## src/rtl/voice_playback_if.sv

```systemverilog
// Purpose: groups the playback control, RAM read port and audio output signals.
//   slave  : seen by voice_playback (control/ram_data in; strobes, audio, status out)
//   master : seen by the controlling side and RAM model
// Signals: start, stop, ram_rd, ram_addr[ADDR_W], ram_data[WIDTH],
//          audio_out, audio_en, busy, done
interface voice_playback_if #(
  parameter int unsigned WIDTH  = 8,
  parameter int unsigned ADDR_W = 7
) ();
  logic              start;
  logic              stop;
  logic              ram_rd;
  logic [ADDR_W-1:0] ram_addr;
  logic [WIDTH-1:0]  ram_data;
  logic              audio_out;
  logic              audio_en;
  logic              busy;
  logic              done;

  modport slave (
    input  start, stop, ram_data,
    output ram_rd, ram_addr, audio_out, audio_en, busy, done
  );

  modport master (
    output start, stop, ram_data,
    input  ram_rd, ram_addr, audio_out, audio_en, busy, done
  );
endinterface

```

## src/rtl/voice_playback.sv

```systemverilog
// Purpose: replays DEPTH bytes from the sample RAM as a 1-bit MSB-first audio stream,
//   each bit held CLK_DIV cycles, with gapless prefetch of the following byte.
// Ports:
//   clk      : system clock
//   reset_L  : asynchronous active-low reset
//   bus      : voice_playback_if.slave (start/stop, RAM read port, audio_out/audio_en,
//              busy, done)
module voice_playback #(
  parameter int unsigned WIDTH   = 8,
  parameter int unsigned DEPTH   = 128,
  parameter int unsigned ADDR_W  = 7,
  parameter int unsigned CLK_DIV = 4
) (
  input  logic             clk,
  input  logic             reset_L,
  voice_playback_if.slave  bus
);

  localparam int unsigned BIT_W = (WIDTH > 1) ? $clog2(WIDTH) : 1;
  localparam int unsigned DIV_W = $clog2(CLK_DIV);

  localparam logic [ADDR_W-1:0] LAST_ADDR = ADDR_W'(DEPTH - 1);
  localparam logic [BIT_W-1:0]  LAST_BIT  = BIT_W'(WIDTH - 1);
  localparam logic [DIV_W-1:0]  LAST_DIV  = DIV_W'(CLK_DIV - 1);

  typedef enum logic [1:0] {
    IDLE  = 2'd0,
    FETCH = 2'd1,
    LOAD  = 2'd2,
    SHIFT = 2'd3
  } state_e;

  state_e            state_q, state_d;
  logic [ADDR_W-1:0] addr_q, addr_d;
  logic [WIDTH-1:0]  shreg_q, shreg_d;
  logic [WIDTH-1:0]  hold_q, hold_d;
  logic [BIT_W-1:0]  bit_idx_q, bit_idx_d;
  logic [DIV_W-1:0]  div_cnt_q, div_cnt_d;
  logic              pf_pend_q, pf_pend_d;   // next byte already requested
  logic              rd_prev_q;              // ram_data is valid this cycle
  logic              ram_rd_q, ram_rd_d;
  logic              audio_en_q, audio_en_d;
  logic              audio_out_q, audio_out_d;
  logic              busy_q, busy_d;
  logic              done_q, done_d;
  logic              pf_c;

  // State and datapath registers.
  always_ff @(posedge clk or negedge reset_L) begin
    if (!reset_L) begin
      state_q     <= IDLE;
      addr_q      <= '0;
      shreg_q     <= '0;
      hold_q      <= '0;
      bit_idx_q   <= '0;
      div_cnt_q   <= '0;
      pf_pend_q   <= 1'b0;
      rd_prev_q   <= 1'b0;
      ram_rd_q    <= 1'b0;
      audio_en_q  <= 1'b0;
      audio_out_q <= 1'b0;
      busy_q      <= 1'b0;
      done_q      <= 1'b0;
    end else begin
      state_q     <= state_d;
      addr_q      <= addr_d;
      shreg_q     <= shreg_d;
      hold_q      <= hold_d;
      bit_idx_q   <= bit_idx_d;
      div_cnt_q   <= div_cnt_d;
      pf_pend_q   <= pf_pend_d;
      rd_prev_q   <= ram_rd_q;
      ram_rd_q    <= ram_rd_d;
      audio_en_q  <= audio_en_d;
      audio_out_q <= audio_out_d;
      busy_q      <= busy_d;
      done_q      <= done_d;
    end
  end

  // Next-state, datapath and registered-output decode.
  always_comb begin
    state_d   = state_q;
    addr_d    = addr_q;
    shreg_d   = shreg_q;
    hold_d    = hold_q;
    bit_idx_d = bit_idx_q;
    div_cnt_d = div_cnt_q;
    pf_pend_d = pf_pend_q;
    done_d    = 1'b0;
    pf_c      = 1'b0;

    unique case (state_q)
      IDLE: begin
        if (bus.start) begin
          state_d = FETCH;
          addr_d  = '0;
        end
      end
      FETCH: begin
        state_d = LOAD;
      end
      LOAD: begin
        shreg_d   = bus.ram_data;
        bit_idx_d = '0;
        div_cnt_d = '0;
        pf_pend_d = 1'b0;
        state_d   = SHIFT;
      end
      SHIFT: begin
        if (rd_prev_q) begin
          hold_d = bus.ram_data;
        end
        if (div_cnt_q == LAST_DIV) begin
          div_cnt_d = '0;
          if (bit_idx_q == LAST_BIT) begin
            bit_idx_d = '0;
            if (pf_pend_q) begin
              // With a short divider the prefetched byte may arrive on this very edge.
              shreg_d   = rd_prev_q ? bus.ram_data : hold_q;
              pf_pend_d = 1'b0;
            end else begin
              state_d = IDLE;
              addr_d  = '0;
              done_d  = 1'b1;
            end
          end else begin
            bit_idx_d = bit_idx_q + BIT_W'(1);
            shreg_d   = shreg_q << 1;
          end
        end else begin
          div_cnt_d = div_cnt_q + DIV_W'(1);
        end
      end
      default: begin
        state_d = IDLE;
      end
    endcase

    // Abort takes priority over everything except being idle.
    if ((state_q != IDLE) && bus.stop) begin
      state_d   = IDLE;
      addr_d    = '0;
      bit_idx_d = '0;
      div_cnt_d = '0;
      pf_pend_d = 1'b0;
      done_d    = 1'b0;
    end

    // Request the next byte on the first cycle of the final bit of the current one.
    pf_c = (state_d == SHIFT) && (bit_idx_d == LAST_BIT) && (div_cnt_d == '0) &&
           !pf_pend_d && (addr_q != LAST_ADDR);
    if (pf_c) begin
      addr_d    = addr_q + ADDR_W'(1);
      pf_pend_d = 1'b1;
    end

    ram_rd_d    = (state_d == FETCH) || pf_c;
    audio_en_d  = (state_d == SHIFT);
    audio_out_d = audio_en_d & shreg_d[WIDTH-1];
    busy_d      = (state_d != IDLE);
  end

  assign bus.ram_rd    = ram_rd_q;
  assign bus.ram_addr  = addr_q;
  assign bus.audio_out = audio_out_q;
  assign bus.audio_en  = audio_en_q;
  assign bus.busy      = busy_q;
  assign bus.done      = done_q;

endmodule

```

## src/flat_wrapper.sv

```systemverilog
// flat-port wrapper written by rule: the top's interface ports become plain ports
module voice_playback_flat 
#(
  parameter int unsigned WIDTH   = 8,
  parameter int unsigned DEPTH   = 128,
  parameter int unsigned ADDR_W  = 7,
  parameter int unsigned CLK_DIV = 4
)
  (clk, reset_L, bus_start, bus_stop, bus_ram_data, bus_ram_rd, bus_ram_addr, bus_audio_out, bus_audio_en, bus_busy, bus_done);
  voice_playback_if #(.WIDTH(WIDTH), .ADDR_W(ADDR_W)) bus_i ();
  input  logic clk;
  input  logic reset_L;
  input wire logic [$bits(bus_i.start)-1:0] bus_start;
  input wire logic [$bits(bus_i.stop)-1:0] bus_stop;
  input wire logic [$bits(bus_i.ram_data)-1:0] bus_ram_data;
  output wire logic [$bits(bus_i.ram_rd)-1:0] bus_ram_rd;
  output wire logic [$bits(bus_i.ram_addr)-1:0] bus_ram_addr;
  output wire logic [$bits(bus_i.audio_out)-1:0] bus_audio_out;
  output wire logic [$bits(bus_i.audio_en)-1:0] bus_audio_en;
  output wire logic [$bits(bus_i.busy)-1:0] bus_busy;
  output wire logic [$bits(bus_i.done)-1:0] bus_done;
  assign bus_i.start = bus_start;
  assign bus_i.stop = bus_stop;
  assign bus_i.ram_data = bus_ram_data;
  assign bus_ram_rd = bus_i.ram_rd;
  assign bus_ram_addr = bus_i.ram_addr;
  assign bus_audio_out = bus_i.audio_out;
  assign bus_audio_en = bus_i.audio_en;
  assign bus_busy = bus_i.busy;
  assign bus_done = bus_i.done;
  voice_playback #(.WIDTH(WIDTH), .DEPTH(DEPTH), .ADDR_W(ADDR_W), .CLK_DIV(CLK_DIV)) u_core (.clk(clk), .reset_L(reset_L), .bus(bus_i));
endmodule
```

## config.mk

```make
export PLATFORM = ihp-sg13g2
export DESIGN_NAME = voice_playback_flat
export DESIGN_NICKNAME = d
export VERILOG_FILES = /design/src/rtl/voice_playback_if.sv /design/src/rtl/voice_playback.sv /design/src/flat_wrapper.sv
export SDC_FILE = /design/constraint.sdc
export NUM_CORES = 1
export LEC_CHECK = 0
export BUFFER_PORTS_ARGS = -buffer_cell sg13g2_buf_2
export CORE_AREA = 18 18 109 112
export DETAILED_ROUTE_END_ITERATION = 10
export DIE_AREA = 0 0 127 130
export PLACE_DENSITY = 0.68
export SYNTH_ARGS = -nofsm -noshare
export SYNTH_HDL_FRONTEND = slang
export SYNTH_SLANG_ARGS = --single-unit
```

## constraint.sdc

```tcl
create_clock -name clk -period 1.2 [get_ports clk]
set_input_delay 0.06 -clock clk [delete_from_list [all_inputs] [get_ports clk]]
set_output_delay 0.06 -clock clk [all_outputs]
set_load 0.02 [all_outputs]
```

==> metrics.txt <==
placed cell count=269; Post-Synthesis Cell Area=3600 um2; total clock buffers created by CTS=9; n_taps=0; fraction of the yosys area taken by sequential cells=0.504; Setup-failing EPs final=0; Crit path buffers/inverters=2; predominant post-synthesis flop cell=sg13g2_dfrbpq_1; Fill cells=492; overall routed net length=6570 um; unique cell type count in the Yosys netlist=29; Hold Path Depth=2; number of pins with negative max-slew slack in the final report=0; Clock transition at path regs=0.05 ns; power after layout=0.00320 W; post-synth net total=226; final non-filler cell total=291; total grt overflow=0; ratio of total power to cell area=754 nW/um2; area enclosed by the die boundary=16500 um2; HPWL after DPL=4990 um; initial antenna violation count=0; crit start category=register; clock tree from TritonCTS=built; endpoint of the worst-slack reg-to-reg timing path=u_core.bus.ram_addr[3]; final critical-path required period=1.14 ns; H-tree depth=3; die width=127 um; worst slew margin relative to its limit=0.919; maximum operating frequency=879 MHz; via count of the first global-routing pass=1846; min setup slack post-route=0.0623 ns; Core Box Area=8230 um2; clock latency reported for the late side of the worst-skew pair=0.23 ns; remaining antenna violation count=0; Arrival @ worst endpoint=1.24 ns; most used standard cells in the synthesized netlist=sg13g2_dfrbpq_1, sg13g2_o21ai_1, sg13g2_nand2_1; RSZ-0062 raised after global routing=true; GRT Resource Usage Total=0.0568; fraction of the cycle the final worst path needs=0.948; final core occ=0.515; clock tree buffer depth=2; diode count=0; clock root buffer=sg13g2_buf_4; mean cell area of the mapped netlist=16.8 um2; initial standard-cell utilization of the core=0.437; row count=24; violation count after the first detailed-routing iteration=98; gpl congestion=0.471; top post-synthesis cells by area=sg13g2_dfrbpq_1, sg13g2_o21ai_1, sg13g2_mux2_1; cell with the most instances on the worst path=sg13g2_o21ai_1; Avg WL per Cell=22.6 um; endpoint required time on the critical path=1.30 ns; pin count of the biggest net entering global routing=9; Hold Path Sink=u_core.hold_q[5]; outcome=complete, no violations; number of design rule violations left after detail routing=0; area share of the leading cell type in the synthesized netlist=0.504; reported max-cap violation count=0; floorplan die height=130 um; Top-Level Pins=24; cell type with the largest total area after synthesis=sg13g2_dfrbpq_1; cells along the critical path=and2_2 > o21ai_1 > a221oi_1 > buf_2 > buf_1 > nand3_1 > o21ai_1; layout overhead on the synthesized area=17.9%; worst stage delay on the critical path=0.22 ns; beginning of the worst hold path=bus_ram_data[5]; largest voltage drop on the vdd net=12300 uV; number of vias after detailed routing=1778; Buffers on Ports=23; R2R setup slack=0.06 ns; pins over their fanout limit=0; number of register bits inferred by synthesis=37; kind of critical path=reg2reg; pre-CTS setup slack=0.0211 ns; maximum clock skew at final layout=0.00850 ns; number of cells traversed by the worst register-to-register path=7; global-route wire length before repair=10500 um; slowest library cell on the worst path=sg13g2_dfrbpq_2; static leakage=267 nW; most frequent cell after synthesis=sg13g2_dfrbpq_1; Final Hold Violating Endpoints=0; transition at the pin with the smallest max-transition slack=0.202 ns; Layout Nets=299; first drt pass iteration count=4; type of destination of the critical path=register; highest net fanout along the worst path=8; post-synthesis cell count=214; worst min path class=in2reg; total number of yosys warnings=1; Vias per Instance=6.11; number of hold-repair buffers added at the cts stage=0; share of cells above drive strength 1=0.179; reg-to-reg critical path startpoint=u_core.div_cnt_q[1]; number of clock sinks=37; family of cells with the greatest summed delay on the critical path=compound AO/OA/AOI/OAI gates
==> stage by stage <==
stage          area, um2  TNS [ns]  hold slack (ns)
6_report            4240         0           0.0349
4_1_cts             4160         0           0.0296
3_5_place_dp        3980         0            0.207
2_1_floorplan       3600         0            0.151
5_1_grt             4240   -0.0351           0.0136
3_3_place_gp        3980         0            0.201
==> worst max path at each step <==
stage,cells past startpoint,from,to
floorplan,8,u_core.div_cnt_q[0],u_core.bus.ram_addr[0]
global placement,7,u_core.state_q[1],u_core.bus.ram_addr[3]
detailed placement,6,u_core.state_q[0],u_core.bit_idx_q[1]
CTS,7,u_core.state_q[0],u_core.bus.ram_addr[1]
global route,8,u_core.state_q[1],u_core.bus.ram_addr[4]
finish,7,u_core.div_cnt_q[1],u_core.bus.ram_addr[3]
==> sequential cells by signal, summed over array words and instances (netlist names) <==
signal / count
u_core.rd_prev_q: 1
u_core.hold_q: 8
u_core.bit_idx_q: 3
u_core.div_cnt_q: 2
u_core.bus.audio_en: 1
u_core.pf_pend_q: 1
u_core.bus.audio_out: 1
u_core.bus.busy: 1
u_core.bus.ram_addr: 7
u_core.shreg_q: 8
u_core.bus.done: 1
u_core.bus.ram_rd: 1
u_core.state_q: 2
==> power breakdown <==
group	switching, W	total [W]	internal (W)
Sequential	0.0000930	0.00213	0.00204
Clock	0.000291	0.000601	0.000310
Combinational	0.000226	0.000467	0.000240
==> routing by layer <==
metal | global-route usage | part of all wire | vias up | wire length [um]
Metal1 | - | - | 948 | -
Metal2 | 0.137 | 0.52 | 787 | 3430
Metal3 | 0.0945 | 0.45 | 43 | 2960
Metal4 | 0 | 0.027 | 0 | 177
Metal5 | 0 | 0 | - | 0
==> what timing repair did <==
item | in CTS | in global routing
pin swaps | 0 | 6
resized for setup | 1 | 10
endpoints found under the setup margin | 1 | 15
setup buffers | 0 | 7
==> cells in the final DEF, fill, tap and decap left out, drive strengths merged <==
cell,netlist,layout
or4,1,1
a22oi,16,16
xnor2,1,1
nor2b,4,4
a221oi,5,5
dfrbpq,37,37
nor4,1,1
nor3,5,5
a21o,4,4
nand2b,9,9
nor2,10,10
and4,3,3
nand3,12,12
and3,5,5
and2,6,6
or2,4,4
mux2,10,10
inv,10,13
xor2,1,1
a21oi,14,14
o21ai,23,23
nand4,2,2
nand2,18,18
buf,13,87
==> layout make-up <==
type	instances	area (um2)	area share
timing repair buffer	75	615	0.145
inverter	10	56.2	0.0133
multi-input combinational	154	1580	0.373
clock inverter	3	16.3	0.00385
clock buffer	12	152	0.0359
sequential	37	1820	0.429
==> cells by family after synthesis <==
| group | count (synthesis) | share of synthesized area |
|---|---|---|
| compound gates | 62 | 0.176 |
| mux | 10 | 0.0505 |
| simple gates | 80 | 0.202 |
| xor+xnor | 2 | 0.00807 |
| flops | 37 | 0.504 |
| buf+inv | 23 | 0.0595 |
Note: power is estimated with default switching activity, not from simulation.
